`config.mk`:
```
export PLATFORM = asap7
export DESIGN_NAME = board_glue_ctrl
export DESIGN_NICKNAME = d
export VERILOG_FILES = /design/src/rtl/board_glue_pkg.sv /design/src/rtl/board_glue_ctrl_button_debounce.sv /design/src/rtl/board_glue_ctrl.sv
export SDC_FILE = /design/constraint.sdc
export NUM_CORES = 1
export LEC_CHECK = 0
export BUFFER_PORTS_ARGS = -buffer_cell BUFx2_ASAP7_75t_R
export CORE_MARGIN = 1.5
export CORE_UTILIZATION = 52
export CORNER = TC
export CTS_CLUSTER_DIAMETER = 15
export DETAILED_ROUTE_END_ITERATION = 16
export GPL_TIMING_DRIVEN = 1
export PLACE_DENSITY = 0.74
export SYNTH_ARGS = -nofsm -noshare
export SYNTH_HDL_FRONTEND = slang
export SYNTH_SLANG_ARGS = --single-unit
```
`constraint.sdc`:
```
# times in ps, capacitances in fF
create_clock -name clk -period 700 [get_ports clk]
set_clock_uncertainty 15 [all_clocks]
set_input_delay 70 -clock clk [delete_from_list [all_inputs] [get_ports clk]]
set_output_delay 70 -clock clk [all_outputs]
set_load 2 [all_outputs]
```
`src/rtl/board_glue_pkg.sv`:
```
// Shared types and helpers for the NEEK board glue controller.
// Holds the sequencer state enum, counter sizing and default timings.
package board_glue_pkg;

  typedef enum logic [1:0] {
    HOLD    = 2'd0,
    PHY_RST = 2'd1,
    SETTLE  = 2'd2,
    READY   = 2'd3
  } glue_state_e;

  localparam int DEF_NUM_BUTTONS       = 4;
  localparam int DEF_DEBOUNCE_CYCLES   = 500000;
  localparam int DEF_FLASH_RST_CYCLES  = 50;
  localparam int DEF_PHY_RST_CYCLES    = 500000;
  localparam int DEF_PHY_SETTLE_CYCLES = 50000;

  // Width of a down-counter able to hold (largest duration - 1).
  function automatic int cnt_width(input int a, input int b, input int c);
    int m;
    m = a;
    if (b > m) m = b;
    if (c > m) m = c;
    return (m < 2) ? 1 : $clog2(m);
  endfunction

endpackage

```
`src/rtl/board_glue_ctrl_button_debounce.sv`:
```
// Single button channel: 2-flop sync, polarity fix, stability counter.
// Ports: clk_i, rst_ni, en_i (press enable), btn_i (raw pin), level_o, press_o.
module button_debounce
  import board_glue_pkg::*;
#(
  parameter bit ACTIVE_LOW      = 1'b1,
  parameter int DEBOUNCE_CYCLES = DEF_DEBOUNCE_CYCLES
) (
  input  logic clk_i,
  input  logic rst_ni,
  input  logic en_i,
  input  logic btn_i,
  output logic level_o,
  output logic press_o
);

  localparam int W =
    (DEBOUNCE_CYCLES < 2) ? 1 : $clog2(DEBOUNCE_CYCLES);
  localparam logic [W-1:0] LAST = W'(DEBOUNCE_CYCLES - 1);
  // Sync flops reset to the released pin level so reset exit
  // never looks like a press.
  localparam logic IDLE = ACTIVE_LOW;

  logic [1:0]   sync_q;
  logic [W-1:0] cnt_q, cnt_d;
  logic         level_q, level_d;
  logic         press_q, press_d;
  logic         pressed;

  assign pressed = sync_q[1] ^ IDLE;

  always_comb begin
    cnt_d   = '0;
    level_d = level_q;
    press_d = 1'b0;
    if (pressed != level_q) begin
      if (cnt_q == LAST) begin
        level_d = pressed;
        press_d = pressed & en_i;
      end else begin
        cnt_d = cnt_q + 1'b1;
      end
    end
  end

  always_ff @(posedge clk_i or negedge rst_ni) begin
    if (!rst_ni) begin
      sync_q  <= {2{IDLE}};
      cnt_q   <= '0;
      level_q <= 1'b0;
      press_q <= 1'b0;
    end else begin
      sync_q  <= {sync_q[0], btn_i};
      cnt_q   <= cnt_d;
      level_q <= level_d;
      press_q <= press_d;
    end
  end

  assign level_o = level_q;
  assign press_o = press_q;

endmodule

```
`src/rtl/board_glue_ctrl.sv`:
```
// Board glue: flash/PHY reset sequencing, sys_ready, debounced buttons.
// Ports: clk, reset_n, button_in, button_level, button_press,
// flash_reset_n, phy_reset_n, sys_ready, and phy_rst_req when
// BOARD_GLUE_PHY_SOFT_RST_EN is defined (READY -> PHY_RST retrigger).
module board_glue_ctrl
  import board_glue_pkg::*;
#(
  parameter int NUM_BUTTONS       = DEF_NUM_BUTTONS,
  parameter bit BUTTON_ACTIVE_LOW = 1'b1,
  parameter int DEBOUNCE_CYCLES   = DEF_DEBOUNCE_CYCLES,
  parameter int FLASH_RST_CYCLES  = DEF_FLASH_RST_CYCLES,
  parameter int PHY_RST_CYCLES    = DEF_PHY_RST_CYCLES,
  parameter int PHY_SETTLE_CYCLES = DEF_PHY_SETTLE_CYCLES
) (
  input  logic                   clk,
  input  logic                   reset_n,
`ifdef BOARD_GLUE_PHY_SOFT_RST_EN
  input  logic                   phy_rst_req,
`endif
  input  logic [NUM_BUTTONS-1:0] button_in,
  output logic [NUM_BUTTONS-1:0] button_level,
  output logic [NUM_BUTTONS-1:0] button_press,
  output logic                   flash_reset_n,
  output logic                   phy_reset_n,
  output logic                   sys_ready
);

  localparam int CW = cnt_width(FLASH_RST_CYCLES,
                                PHY_RST_CYCLES,
                                PHY_SETTLE_CYCLES);
  localparam logic [CW-1:0] F_LD = CW'(FLASH_RST_CYCLES - 1);
  localparam logic [CW-1:0] P_LD = CW'(PHY_RST_CYCLES - 1);
  localparam logic [CW-1:0] S_LD = CW'(PHY_SETTLE_CYCLES - 1);

  // Async assert, synchronous 2-flop release.
  logic [1:0] rst_sync_q;
  logic       rst_n;

  always_ff @(posedge clk or negedge reset_n) begin
    if (!reset_n) rst_sync_q <= '0;
    else          rst_sync_q <= {rst_sync_q[0], 1'b1};
  end

  assign rst_n = rst_sync_q[1];

  glue_state_e   state_q, state_d;
  logic [CW-1:0] cnt_q, cnt_d;
  // HOLD is entered by reset with the counter at 0, so the first
  // active cycle loads the HOLD duration instead of leaving.
  logic          armed_q;
  logic          flash_q, phy_q, rdy_q;

  always_comb begin
    state_d = state_q;
    cnt_d   = cnt_q;
    unique case (state_q)
      HOLD: begin
        if (!armed_q) begin
          cnt_d = F_LD;
        end else if (cnt_q == '0) begin
          state_d = PHY_RST;
          cnt_d   = P_LD;
        end else begin
          cnt_d = cnt_q - 1'b1;
        end
      end
      PHY_RST: begin
        if (cnt_q == '0) begin
          state_d = SETTLE;
          cnt_d   = S_LD;
        end else begin
          cnt_d = cnt_q - 1'b1;
        end
      end
      SETTLE: begin
        if (cnt_q == '0) begin
          state_d = READY;
        end else begin
          cnt_d = cnt_q - 1'b1;
        end
      end
      READY: begin
`ifdef BOARD_GLUE_PHY_SOFT_RST_EN
        if (phy_rst_req) begin
          state_d = PHY_RST;
          cnt_d   = P_LD;
        end
`endif
      end
    endcase
  end

  always_ff @(posedge clk or negedge rst_n) begin
    if (!rst_n) begin
      state_q <= HOLD;
      cnt_q   <= '0;
      armed_q <= 1'b0;
      flash_q <= 1'b0;
      phy_q   <= 1'b0;
      rdy_q   <= 1'b0;
    end else begin
      state_q <= state_d;
      cnt_q   <= cnt_d;
      armed_q <= 1'b1;
      flash_q <= (state_d != HOLD);
      phy_q   <= (state_d == SETTLE) || (state_d == READY);
      rdy_q   <= (state_d == READY);
    end
  end

  assign flash_reset_n = flash_q;
  assign phy_reset_n   = phy_q;
  assign sys_ready     = rdy_q;

  for (genvar i = 0; i < NUM_BUTTONS; i++) begin : g_btn
    button_debounce #(
      .ACTIVE_LOW      (BUTTON_ACTIVE_LOW),
      .DEBOUNCE_CYCLES (DEBOUNCE_CYCLES)
    ) u_db (
      .clk_i   (clk),
      .rst_ni  (rst_n),
      .en_i    (rdy_q),
      .btn_i   (button_in[i]),
      .level_o (button_level[i]),
      .press_o (button_press[i])
    );
  end

endmodule

```
Yosys cells after proc, flatten, opt, wreduce, memory -nomap -nowiden
Index checks and enable logic that the tools add are counted.
{"block": "totals", "register_bits": 119, "in_bits": 6, "output_inout_bits": 11}
{"block": "op_classes", "addsub": 5, "eq_ne": 13, "n_mux": 26, "bitwise_logic": 8, "reduce_logical": 10}
{"cell": "two-way mux 19 bit", "count": 12}
{"cell": "adder 19 x 1 -> 19 bit (second input constant)", "count": 4}
{"cell": "== test 19 bit (second input constant)", "count": 4}
{"cell": "one-hot mux 19 bit (3 select lines)", "count": 1}
{"cell": "logical NOT 19 bit", "count": 1}
{"cell": "subtractor 19 x 1 -> 19 bit (second input constant)", "count": 1}
{"cell": "AND reduction 2 bit", "count": 5}
{"cell": "two-way mux 1 bit", "count": 8}
{"cell": "two-way mux 2 bit", "count": 4}
{"cell": "== test 2 bit (second input constant)", "count": 3}
{"cell": "one-hot mux 2 bit (3 select lines)", "count": 1}
{"cell": "bitwise AND 1 bit", "count": 4}
{"cell": "inequality test 1 bit", "count": 4}
{"cell": "inverter 1 bit", "count": 4}
{"cell": "nonzero test 3 bit", "count": 1}
{"cell": "== test 2 x 1 -> 1 bit (second input constant)", "count": 1}
{"cell": "logical NOT 2 bit", "count": 1}
{"cell": "inequality test 2 bit (second input constant)", "count": 1}
{"cell": "nonzero test 2 bit", "count": 1}
{"cell": "logical OR 1 bit", "count": 1}

Logic depth before layout (Yosys ltp)
Gate-level depths: netlist of the first run.
{"block": "logic_depth", "word_depth": 6, "depth_mapped": 7, "ltp_nobuf": 5}

By module
Synthesis of the first run repeated with hierarchy kept, for this count alone.
{"block": "hier_totals", "hier_cells": 611, "hier_area_um2": 92.277}
{"module": "button_debounce", "instances": 4, "cells_each": 114, "area_each_um2": 17.438}
{"module": "board_glue_ctrl", "instances": 1, "cells_each": 155, "area_each_um2": 22.526}

Worst setup path before layout of the first run
Ideal clock, no wire load.
{"block": "synth_timing", "kind": "register to register", "startpoint": "register g_btn[0].u_db.cnt_q[0]", "endpoint": "register g_btn[0].u_db.cnt_q[17]", "setup_ps": 18.7, "t_arrival_ps": 308.7, "t_required_ps": 666.3, "slack_ps": 357.6, "path_stages_with_launch": 6, "cell_sequence": "DFFASRHQNx1 -> OR5x1 -> OR4x1 -> OR4x1 -> XOR2x2 -> AND2x2"}
{"block": "synth_via", "elab_chain_cells": 3, "word_cells_on_any_way": 4, "classes_between": "add/sub (1); eq/ne (1); mux (2)"}
{"item": "from (decl)", "line_no": "board_glue_ctrl_button_debounce.sv:25", "source": "logic [W-1:0] cnt_q, cnt_d;"}
{"item": "from (signal assigned)", "line_no": "board_glue_ctrl_button_debounce.sv:54", "source": "cnt_q <= cnt_d;"}
{"item": "adder 19 x 1 -> 19 bit / == test 19 bit (equally long branches)", "line_no": "board_glue_ctrl_button_debounce.sv:41, board_glue_ctrl_button_debounce.sv:37"}
{"item": "two-way mux 19 bit *", "line_no": "board_glue_ctrl_button_debounce.sv:37", "source": "if (cnt_q == LAST) begin"}
{"item": "two-way mux 19 bit *", "line_no": "board_glue_ctrl_button_debounce.sv:36", "source": "if (pressed != level_q) begin"}
{"item": "via g_btn[0].u_db.cnt_d[17]", "line_no": "board_glue_ctrl_button_debounce.sv:25"}
The timed path passes the listed nets; every way through them passes the cells marked *.
A chain may end at the register's enable or synchronous reset.

Final worst setup path of the first run
Ends and elaborated chain as after synthesis.

==> metrics, run 1 <==
status=completed; sw frac=0.306; Die Span Y=15.6 um; Initial Util=0.531; MaxCap Viol Count=0; crit path kind=reg2reg; Worst-Margin Slew=178 ps; Multi-input gate area=34.6 um2; H-tree levels=4; core box area=156 um2; overall routing resource usage=0.0675; die area=244 um2; largest net degree at the start of global routing=56; worst hold path cell count=3; top post-synthesis cells by area=DFFASRHQNx1 (54%), AND3x1 (7.4%), NAND2x1 (5.6%), OR3x1 (3.2%), AND2x2 (3.0%); Post-synth ARST share=1.00; switching power=147 uW; area fraction of the dominant cell type after synthesis=0.539; Most used DFF post-synth=DFFASRHQNx1; Final nets=680; Area Growth Syn to Fin=16.7%; RSZ-0062 raised after global routing=false; Via Count=5,237; GRT overflow=0; CTS max path bufs=2; share of cells above drive strength 1=0.210; Synth Warn #=1; CTS resizes=0; Antenna Violating Nets Remaining=0; Critical Path Start Type=register; Final WS setup=335 ps; Fin. Hold Viols=0; final number of setup-violating endpoints=0; Synth Instances=530; vias per cell=6.72; clock slew at reported path FFs=14 ps; Worst Hold Class=in2reg; crit-path max cell delay=76 ps; FILL cells=775; Post-Route WL=1280 um; # DRC=0; worst vdd ir=1.77 mV; TritonCTS clock tree=built; sequential share of the synthesized area=0.539; clock sink count=118; pre-CTS WS=342 ps; PwrDens=4980 nW/um2; Int Power=335 uW; post-synth cell types=28; number of I/O port buffers=16; mapped cell area=82.9 um2; cell mode on critical path=OR4x1; Top Ports=17; post-DP HPWL=885 um; CTS buffer count=17; number of synthesized register bits=118; Fin Setup TNS=0 ps; Critical Path RT=748 ps; sequential cell area=44.7 um2; site row count=46; GPL Wtd Cong=0.535; fin crit period=365 ps; CP max FO=8; Root Driver=BUFx4; chip width=15.6 um; Comb power frac=0.183; worst path cell trace=OR5x1 > OR4x1 > OR4x1 > XOR2x2 > AND2x2; FMAX=2740 MHz; first-pass GRT wire length=2200 um; CP max stage cell=DFFASRHQNx1; Pleak=66.3 nW; starting DRC count in detailed routing=199; final period utilization=0.522; Seq pwr share=0.332; WL/cell=1.64 um; Critical Path End Type=register; TritonRoute pass-1 iters=4; post-synthesis area per instance=0.157 um2; worst skew pair latency=84 ps; top cell type by total area after synthesis=DFFASRHQNx1; Slew Limit Fails=0; vias in the first global route=4,926; power share of the clock group=0.485; Crit path arrival time=413 ps; R2R depth=5; ant diodes=0; Rel. slew slack=0.443
## cells by family (layout without fill, tap and decap cells)
kind of cell / count (synthesis) / count (layout) / share of synthesized area
AO/OA/AOI/OAI: 53 / 53 / 0.0689
XOR/XNOR: 25 / 25 / 0.0485
buffers and inverters: 64 / 102 / 0.0431
flip-flops: 118 / 118 / 0.539
other: 1 / 120 / 0.000527
AND/OR/NAND/NOR: 269 / 269 / 0.300
## synth_stat cells (2+ instances only)
cell type / number
OA21x2: 8
AND3x1: 70
BUFx2: 20
AOI21x1: 10
OR5x1: 10
OA211x2: 4
NAND2x1: 53
NAND3x1: 3
DFFASRHQNx1: 118
AND2x2: 28
OR4x1: 21
OR3x1: 30
XNOR2x2: 12
BUFx3: 2
OR2x2: 17
INVx1: 41
AND5x1: 5
NOR2x1: 11
AND4x1: 19
XOR2x2: 12
OAI21x1: 18
AO21x1: 12
## final timing paths
path | from | endpoint | slack (ps)
min in group asynchronous | reset_n | rst_sync_q[0]$_DFF_PN0_ | 7
max reg2reg | g_btn[0].u_db.cnt_q[0]$_DFF_PN0_ | g_btn[0].u_db.cnt_q[17]$_DFF_PN0_ | 335
min reg2reg | g_btn[3].u_db.sync_q[0]$_DFF_PN1_ | g_btn[3].u_db.sync_q[1]$_DFF_PN1_ | 30
min | button_in[2] | g_btn[2].u_db.sync_q[0]$_DFF_PN1_ | 6
max | g_btn[0].u_db.cnt_q[0]$_DFF_PN0_ | g_btn[0].u_db.cnt_q[17]$_DFF_PN0_ | 335
max in group asynchronous | rst_sync_q[1]$_DFF_PN0_ | g_btn[1].u_db.sync_q[1]$_DFF_PN1_ | 455
## per-layer routing
metal | GRT usage | share of wire | wire length [um] | up-vias
M7 | 0 | 0 | 0 | -
M1 | - | - | - | 1993
M5 | 0.0168 | 0.017 | 22 | 0
M3 | 0.138 | 0.53 | 680 | 259
M4 | 0.0277 | 0.077 | 98 | 28
M6 | 0 | 0 | 0 | 0
M2 | 0.147 | 0.37 | 478 | 2957
## worst max-delay path, delay by kind of cell, from the launching register on
| kind | cells | cell delay [ps] |
|---|---|---|
| xor+xnor | 1 | 41 |
| flops | 1 | 76 |
| simple gates | 4 | 213 |
## metrics by stage
step	hold slack (ps)	std cells	total power, mW	area [um2]	util
after floorplan	31.6	649	0.241	88.2	-
after CTS	3.86	779	0.484	96.8	0.620
after global placement	31.9	736	0.248	90.5	0.579
final	6.00	779	0.482	96.8	0.620
after detailed placement	32.5	736	0.250	90.5	0.579
after global routing	1.48	779	0.498	96.8	0.620
## power groups by stage
| stage | Sequential, mW | Combinational [mW] | Clock (mW) |
|---|---|---|---|
| floorplan | 0.156 | 0.0851 | 0 |
| global placement | 0.162 | 0.0863 | 0 |
| detailed placement | 0.162 | 0.0874 | 0 |
| CTS | 0.160 | 0.0886 | 0.236 |
| global route | 0.161 | 0.0936 | 0.244 |
| finish | 0.160 | 0.0883 | 0.234 |
## layout by cell type, fill, tap and decap left out, types with 17 or more instances in the layout
master / n
OAI21x1: 18
AND3x1: 70
TIEHIx1: 120
OR3x1: 30
DFFASRHQNx1: 118
BUFx2: 29
OR2x2: 17
AND2x2: 28
NAND2x1: 53
AND4x1: 19
OR4x1: 21
INVx1: 40
BUFx10: 21
## sequential cells by signal, indices dropped and copies added, names as in the netlist
| register | cells |
|---|---|
| g_btn.u_db.sync_q | 8 |
| phy_reset_n | 1 |
| state_q | 1 |
| rst_sync_q | 2 |
| sys_ready | 1 |
| g_btn.u_db.press_o | 4 |
| armed_q | 1 |
| cnt_q | 19 |
| flash_reset_n | 1 |
| g_btn.u_db.level_o | 4 |
| g_btn.u_db.cnt_q | 76 |
## final cells by class
type | count | area share
clock inverter | 4 | 0.00316
tie | 120 | 0.0542
inverter | 41 | 0.0188
tap | 92 | 0.0277
multi-input combinational | 347 | 0.357
timing repair buffer | 29 | 0.0227
sequential | 118 | 0.462
clock buffer | 28 | 0.0541
## timing repair
action                    CTS  global route
hold buffers               11             0
setup buffers               0             0
hold endpoints to repair    6             0
Power figures use the tool's default switching activity.
==> run 2: changes to the inputs <==
--- a/config.mk
+++ b/config.mk
@@ -12,7 +12,7 @@
 export CTS_CLUSTER_DIAMETER = 15
 export DETAILED_ROUTE_END_ITERATION = 16
 export GPL_TIMING_DRIVEN = 1
-export PLACE_DENSITY = 0.74
+export PLACE_DENSITY = 0.76
 export SYNTH_ARGS = -nofsm -noshare
 export SYNTH_HDL_FRONTEND = slang
 export SYNTH_SLANG_ARGS = --single-unit
==> constraint.sdc (replaced) <==
# times in ps, capacitances in fF
create_clock -name clk -period 300 [get_ports clk]
set_clock_uncertainty 15 [all_clocks]
set_input_delay 30 -clock clk [delete_from_list [all_inputs] [get_ports clk]]
set_output_delay 30 -clock clk [all_outputs]
set_load 2 [all_outputs]
==> run 2 against run 1 <==
The flow now finishes with violations (negative setup slack). Sequential cell count is the same. Clock power is 110% higher. Critical path depth did not move. Final cell count increased by 13%. Sequential power up 120%. Setup slack worse by 350 ps. Maximum frequency up 16%. Critical endpoint unchanged.
==> metrics, run 2 (synthesized netlist as in run 1, its figures left out) <==
clock sink count=118 (unchanged); vias per cell=6.53 (-2.9%); minimum hold slack=13.7 ps (+7.67 ps); WL/cell=1.63 um (-0.80%); overall routing resource usage=0.0756 (+0.00811); die area=244 um2 (unchanged); site row count=46 (unchanged); Slew Limit Fails=0 (unchanged); core box area=156 um2 (unchanged); crit path kind=reg2reg; Worst Hold Class=in2async; Final WS setup=-13.9 ps (-348 ps); R2R depth=5 (unchanged); CP max FO=5 (-3); Initial Util=0.531 (unchanged); # DRC=0 (unchanged); Root Driver=BUFx4; worst reg2reg endpoint=g_btn[0].u_db.cnt_q[17]$_DFF_PN0_; ant diodes=0 (unchanged); largest net degree at the start of global routing=33 (-41%); Post-Route WL=1440 um (+12%); clock slew at reported path FFs=14 ps (about the same); final instance area=105 um2 (+8.7%); Worst-Margin Slew=101 ps (-77.2 ps); worst vdd ir=3.99 mV (+130%); share of cells above drive strength 1=0.319 (+0.110); Top Ports=17 (unchanged); MaxCap Viol Count=0 (unchanged); Crit path arrival time=361 ps (-53 ps); PwrDens=10,600 nW/um2 (+110%); max FFs per register=76 (unchanged); commonest non-fill, non-tap cell in the layout=TIEHIx1; RSZ-0062 raised after global routing=true; worst skew pair latency=82 ps (-2 ps); GRT overflow=0 (unchanged); largest registers=g_btn.u_db.cnt_q: 76 flops, cnt_q: 19 flops, g_btn.u_db.sync_q: 8 flops; GPL Wtd Cong=0.567 (+6.0%); R2R Setup Slk=-14 ps (-348 ps); CTS buffer count=17 (unchanged); Pleak=83.1 nW (+25%); H-tree levels=4 (unchanged); Antenna Violating Nets Remaining=0 (unchanged); Critical Path End Type=register; Fin Setup TNS=-64.0 ps (-64.0 ps); post-DP HPWL=1020 um (+15%); final period utilization=1.05 (+0.524); placed cell areas=96.8 um2 (+7.0%); Top reg by flops=g_btn.u_db.cnt_q; status=finished with violations; number of I/O port buffers=16 (unchanged); Critical Path Start Type=register; fin crit period=314 ps (-51.6 ps); Critical Path RT=347 ps (-401 ps); Final nets=782 (+15%); first-pass GRT wire length=2450 um (+12%); chip width=15.6 um (unchanged); failing checks=negative setup slack; Fin. Hold Viols=0 (unchanged); starting DRC count in detailed routing=134 (-33%); Via Count=5,751 (+9.8%); TritonCTS clock tree=built; CTS max path bufs=2 (unchanged); FF-to-FF Start=g_btn[0].u_db.cnt_q[0]$_DFF_PN0_; Die Span Y=15.6 um (unchanged); Area Growth Syn to Fin=26.9%; most frequent cells in the layout=TIEHIx1 (120), DFFASRHQNx1 (118), BUFx3 (85); final number of setup-violating endpoints=12 (+12); FMAX=3190 MHz (+16%); vias in the first global route=5,464 (+11%); TritonRoute pass-1 iters=4 (unchanged); Rel. slew slack=0.684 (+0.241)
[run 2: per-layer routing]
| layer | vias to the layer above | wire, um | part of all wire | global-route usage |
|---|---|---|---|---|
| M1 | 2196 | - | - | - |
| M2 | 3243 | 510 | 0.36 | 0.160 |
| M3 | 288 | 781 | 0.54 | 0.164 |
| M4 | 24 | 118 | 0.082 | 0.0207 |
| M5 | 0 | 26 | 0.018 | 0.0221 |
| M6 | 0 | 0 | 0 | 0 |
| M7 | - | 0 | 0 | 0 |
[run 2: area by class of cell]
cell class | count | area, um2
well taps | 92 | 2.68
flip-flops and latches | 118 | 44.7
tie cells | 120 | 5.25
multi-input cells | 347 | 34.7
clock inverters | 6 | 0.481
clock buffers | 26 | 4.49
inverters | 41 | 1.82
fillers | 756 | 51.0
repair buffers | 131 | 11.1
[run 2: timing repair]
item / in CTS / in global routing
endpoints found under the setup margin: 22 / 19
setup buffers: 11 / 6
resized for setup: 4 / 1
endpoints found under the hold margin: 6 / 0
pin swaps: 9 / 6
hold buffers: 26 / 0
[run 2: how the worst max path moves through the flow]
| stage | start | endpoint | depth (start not counted) |
|---|---|---|---|
| floorplan | g_btn[0].u_db.cnt_q[1]$_DFF_PN0_ | g_btn[0].u_db.cnt_q[17]$_DFF_PN0_ | 5 |
| global placement | g_btn[0].u_db.cnt_q[4]$_DFF_PN0_ | g_btn[0].u_db.cnt_q[17]$_DFF_PN0_ | 5 |
| detailed placement | g_btn[2].u_db.cnt_q[3]$_DFF_PN0_ | g_btn[2].u_db.cnt_q[12]$_DFF_PN0_ | 6 |
| CTS | g_btn[0].u_db.cnt_q[4]$_DFF_PN0_ | g_btn[0].u_db.cnt_q[17]$_DFF_PN0_ | 5 |
| global route | g_btn[0].u_db.cnt_q[0]$_DFF_PN0_ | g_btn[0].u_db.cnt_q[17]$_DFF_PN0_ | 5 |
| finish | g_btn[0].u_db.cnt_q[0]$_DFF_PN0_ | g_btn[0].u_db.cnt_q[17]$_DFF_PN0_ | 5 |
[run 2: critical path, stage by stage (launching register included)]
cell         delay (ps)
DFFASRHQNx1          60
OR5x1                54
OR4x2                54
OR4x1                53
XOR2x2               38
AND2x2               19
[run 2: power breakdown]
| group | total (mW) | switching (mW) | internal, mW |
|---|---|---|---|
| Sequential | 0.355 | 0.0207 | 0.335 |
| Combinational | 0.271 | 0.146 | 0.125 |
| Clock | 0.492 | 0.186 | 0.306 |
| Total | 1.12 | 0.353 | 0.766 |
[run 2: per-stage QoR]
stage | cells | worst slack, ps | total power, mW | utilization
6_report | 881 | -13.9 | 1.12 | 0.674
3_5_place_dp | 806 | -21.6 | 0.623 | 0.619
5_1_grt | 881 | -21.0 | 1.16 | 0.674
2_1_floorplan | 649 | -37.9 | 0.563 | -
4_1_cts | 875 | -11.3 | 1.12 | 0.670
3_3_place_gp | 806 | -15.1 | 0.618 | 0.619
==> run 3: changes to the inputs <==
--- a/config.mk
+++ b/config.mk
@@ -7,12 +7,13 @@
 export LEC_CHECK = 0
 export BUFFER_PORTS_ARGS = -buffer_cell BUFx2_ASAP7_75t_R
 export CORE_MARGIN = 1.5
-export CORE_UTILIZATION = 52
+export CORE_UTILIZATION = 50
 export CORNER = TC
 export CTS_CLUSTER_DIAMETER = 15
 export DETAILED_ROUTE_END_ITERATION = 16
 export GPL_TIMING_DRIVEN = 1
-export PLACE_DENSITY = 0.76
+export PLACE_DENSITY = 0.74
+export REMOVE_ABC_BUFFERS = 1
 export SYNTH_ARGS = -nofsm -noshare
 export SYNTH_HDL_FRONTEND = slang
 export SYNTH_SLANG_ARGS = --single-unit
==> run 3 against run 2 <==
Power is 2.5% higher. Final area is 0.61% higher. Count of clock-buffer cells in the layout is 1 higher. Sequential power hardly changed. Setup slack better by 1.1 ps. The run still ends with negative setup slack unresolved. Critical endpoint unchanged. Largest cell class unchanged. Wire length is 1.7% lower. Non-clock buffer count is 4 higher. Die area is 3.2% higher. Utilization is 2.4 points lower. Final cell count is 0.68% higher.
==> metrics, run 3 (synthesized netlist as in run 1, its figures left out) <==
launch point of the critical path=g_btn[0].u_db.cnt_q[1]$_DFF_PN0_; clock sink count=118 (unchanged); number of I/O port buffers=16 (unchanged); worst reg2reg endpoint=g_btn[0].u_db.cnt_q[17]$_DFF_PN0_; share of cells above drive strength 1=0.319 (-0.000350); placed cell areas=97.3 um2 (+0.50%); WL/cell=1.59 um (-2.4%); R2R Setup Slk=-13 ps (about the same); ant diodes=0 (unchanged); crit path kind=reg2reg; M2 WL=543 um (+6.5%); failing checks=negative setup slack; MaxCap Viol Count=0 (unchanged); CTS max path bufs=2 (unchanged); Via Count=5,703 (-0.83%); Critical Path Start Type=register; Critical Path Stages=5 (unchanged); Worst Hold Class=in2reg; final instance area=106 um2 (+0.61%); TritonRoute pass-1 iters=4 (unchanged); Top Ports=17 (unchanged); clock slew at reported path FFs=14 ps (about the same); CP max FO=4 (-1); worst setup path endpoint=g_btn[0].u_db.cnt_q[17]$_DFF_PN0_; Critical Path RT=348 ps (+2 ps); worst hold path cell count=5; FF-to-FF Start=g_btn[0].u_db.cnt_q[1]$_DFF_PN0_; Antenna Violating Nets Remaining=0 (unchanged); status=finished with violations; FMAX=3200 MHz (+0.35%); Crit path max-delay family=simple AND/OR/NAND/NOR gates; vias per cell=6.43 (-1.5%); Worst-Margin Slew=87.4 ps (-13.7 ps); Rel. slew slack=0.727 (+0.0428); core box area=163 um2 (+4.4%); worst vdd ir=4.54 mV (+14%); largest net degree at the start of global routing=46 (+39%); post-DP HPWL=980 um (-3.7%); TritonCTS clock tree=built; site row count=47 (+2.2%); Final nets=786 (+0.51%); final core area utilization=0.649 (-0.0242); Final WS setup=-12.8 ps (+1.11 ps); die area=252 um2 (+3.2%); RSZ-0062 raised after global routing=true; M3 WL=736 um (-5.8%); CP max stage cell=DFFASRHQNx1; Fin. Hold Viols=0 (unchanged); final period utilization=1.04 (-0.00370); Initial Util=0.509 (-0.0222); Area Growth Syn to Fin=27.7%; starting DRC count in detailed routing=172 (+28%); CTS buffer count=17 (unchanged); chip width=15.9 um (+1.6%); first-pass GRT wire length=2370 um (-3.5%); Post-Route WL=1410 um (-1.7%); worst path cell trace=OR5x1 > OR4x1 > OR4x1 > XOR2x2 > AND2x2; PwrDens=10,800 nW/um2 (+1.9%); final number of setup-violating endpoints=11 (-1); Slew Limit Fails=0 (unchanged); crit-path max cell delay=60 ps (about the same); Crit path arrival time=361 ps (about the same); commonest non-fill, non-tap cell in the layout=TIEHIx1; R2R depth=5 (unchanged); # DRC=0 (unchanged); max FFs per register=76 (unchanged); M4 wire len=105 um (-11%); overall routing resource usage=0.0715 (-0.00411); GRT overflow=0 (unchanged); Top reg by flops=g_btn.u_db.cnt_q; vias in the first global route=5,291 (-3.2%); fin crit period=313 ps (-1.11 ps); Root Driver=BUFx4; cell mode on critical path=OR4x1; H-tree levels=4 (unchanged); most frequent cells in the layout=TIEHIx1 (120), DFFASRHQNx1 (118), BUFx3 (89); Critical Path End Type=register; worst skew pair latency=82 ps (about the same); GPL Wtd Cong=0.546 (-3.8%); Tot Pwr=1.15 mW (+2.5%); Die Span Y=15.9 um (+1.6%); largest registers=g_btn.u_db.cnt_q: 76 flops, cnt_q: 19 flops, g_btn.u_db.sync_q: 8 flops; worst path buffer plus inverter count=0 (unchanged); Pleak=84.6 nW (+1.9%)
-- run 3: worst reg2reg max path: cells and delay by family (launching register included) --
kind / cells / stage delay [ps]
simple gates: 4 / 180
flops: 1 / 60
xor+xnor: 1 / 39
-- run 3: repair_timing --
item / 4_1_cts / 5_1_grt
endpoints found under the hold margin: 6 / 0
hold buffers: 25 / 0
setup endpoints to repair: 29 / 28
cloned: 0 / 0
pin swaps: 21 / 16
setup buffers: 8 / 9
resized for setup: 1 / 3
-- run 3: worst min path at each step --
stage                                              to         start  slack, ps
floorplan                     rst_sync_q[0]$_DFF_PN0_       reset_n         -6
global placement              rst_sync_q[0]$_DFF_PN0_       reset_n          8
detailed placement            rst_sync_q[0]$_DFF_PN0_       reset_n          8
CTS                 g_btn[3].u_db.sync_q[0]$_DFF_PN1_  button_in[3]        0.3
global route        g_btn[3].u_db.sync_q[0]$_DFF_PN1_  button_in[3]          2
finish              g_btn[3].u_db.sync_q[0]$_DFF_PN1_  button_in[3]          5
-- run 3: area by class of cell --
type | count | area (um2)
clock inverter | 5 | 0.394
tie | 120 | 5.25
clock buffer | 27 | 4.83
tap | 94 | 2.74
multi-input combinational | 347 | 34.6
fill | 796 | 57.2
timing repair buffer | 135 | 11.5
inverter | 41 | 1.82
sequential | 118 | 44.7
-- run 3: per-layer routing --
layer | GRT usage | share of wire | vias up
M6 | 0 | 0 | 0
M4 | 0.0211 | 0.074 | 27
M1 | - | - | 2204
M7 | 0 | 0 | -
M2 | 0.165 | 0.38 | 3224
M5 | 0.0213 | 0.018 | 0
M3 | 0.143 | 0.52 | 248
-- run 3: power breakdown --
part	switching (mW)	internal (mW)	total (mW)
Sequential	0.0200	0.335	0.355
Clock	0.187	0.329	0.517
Combinational	0.147	0.127	0.275
Total	0.355	0.791	1.15
-- run 3: through the flow --
step	TNS [ps]	worst slack, ps	std cells	hold WS [ps]
after floorplan	-12401	-226	626	-6.16
after global placement	-118	-18.5	813	7.53
after detailed placement	-186	-24.9	813	7.74
after CTS	-65.1	-11.7	878	0.312
after global routing	-156	-16.3	887	1.97
final	-61.8	-12.8	887	4.95
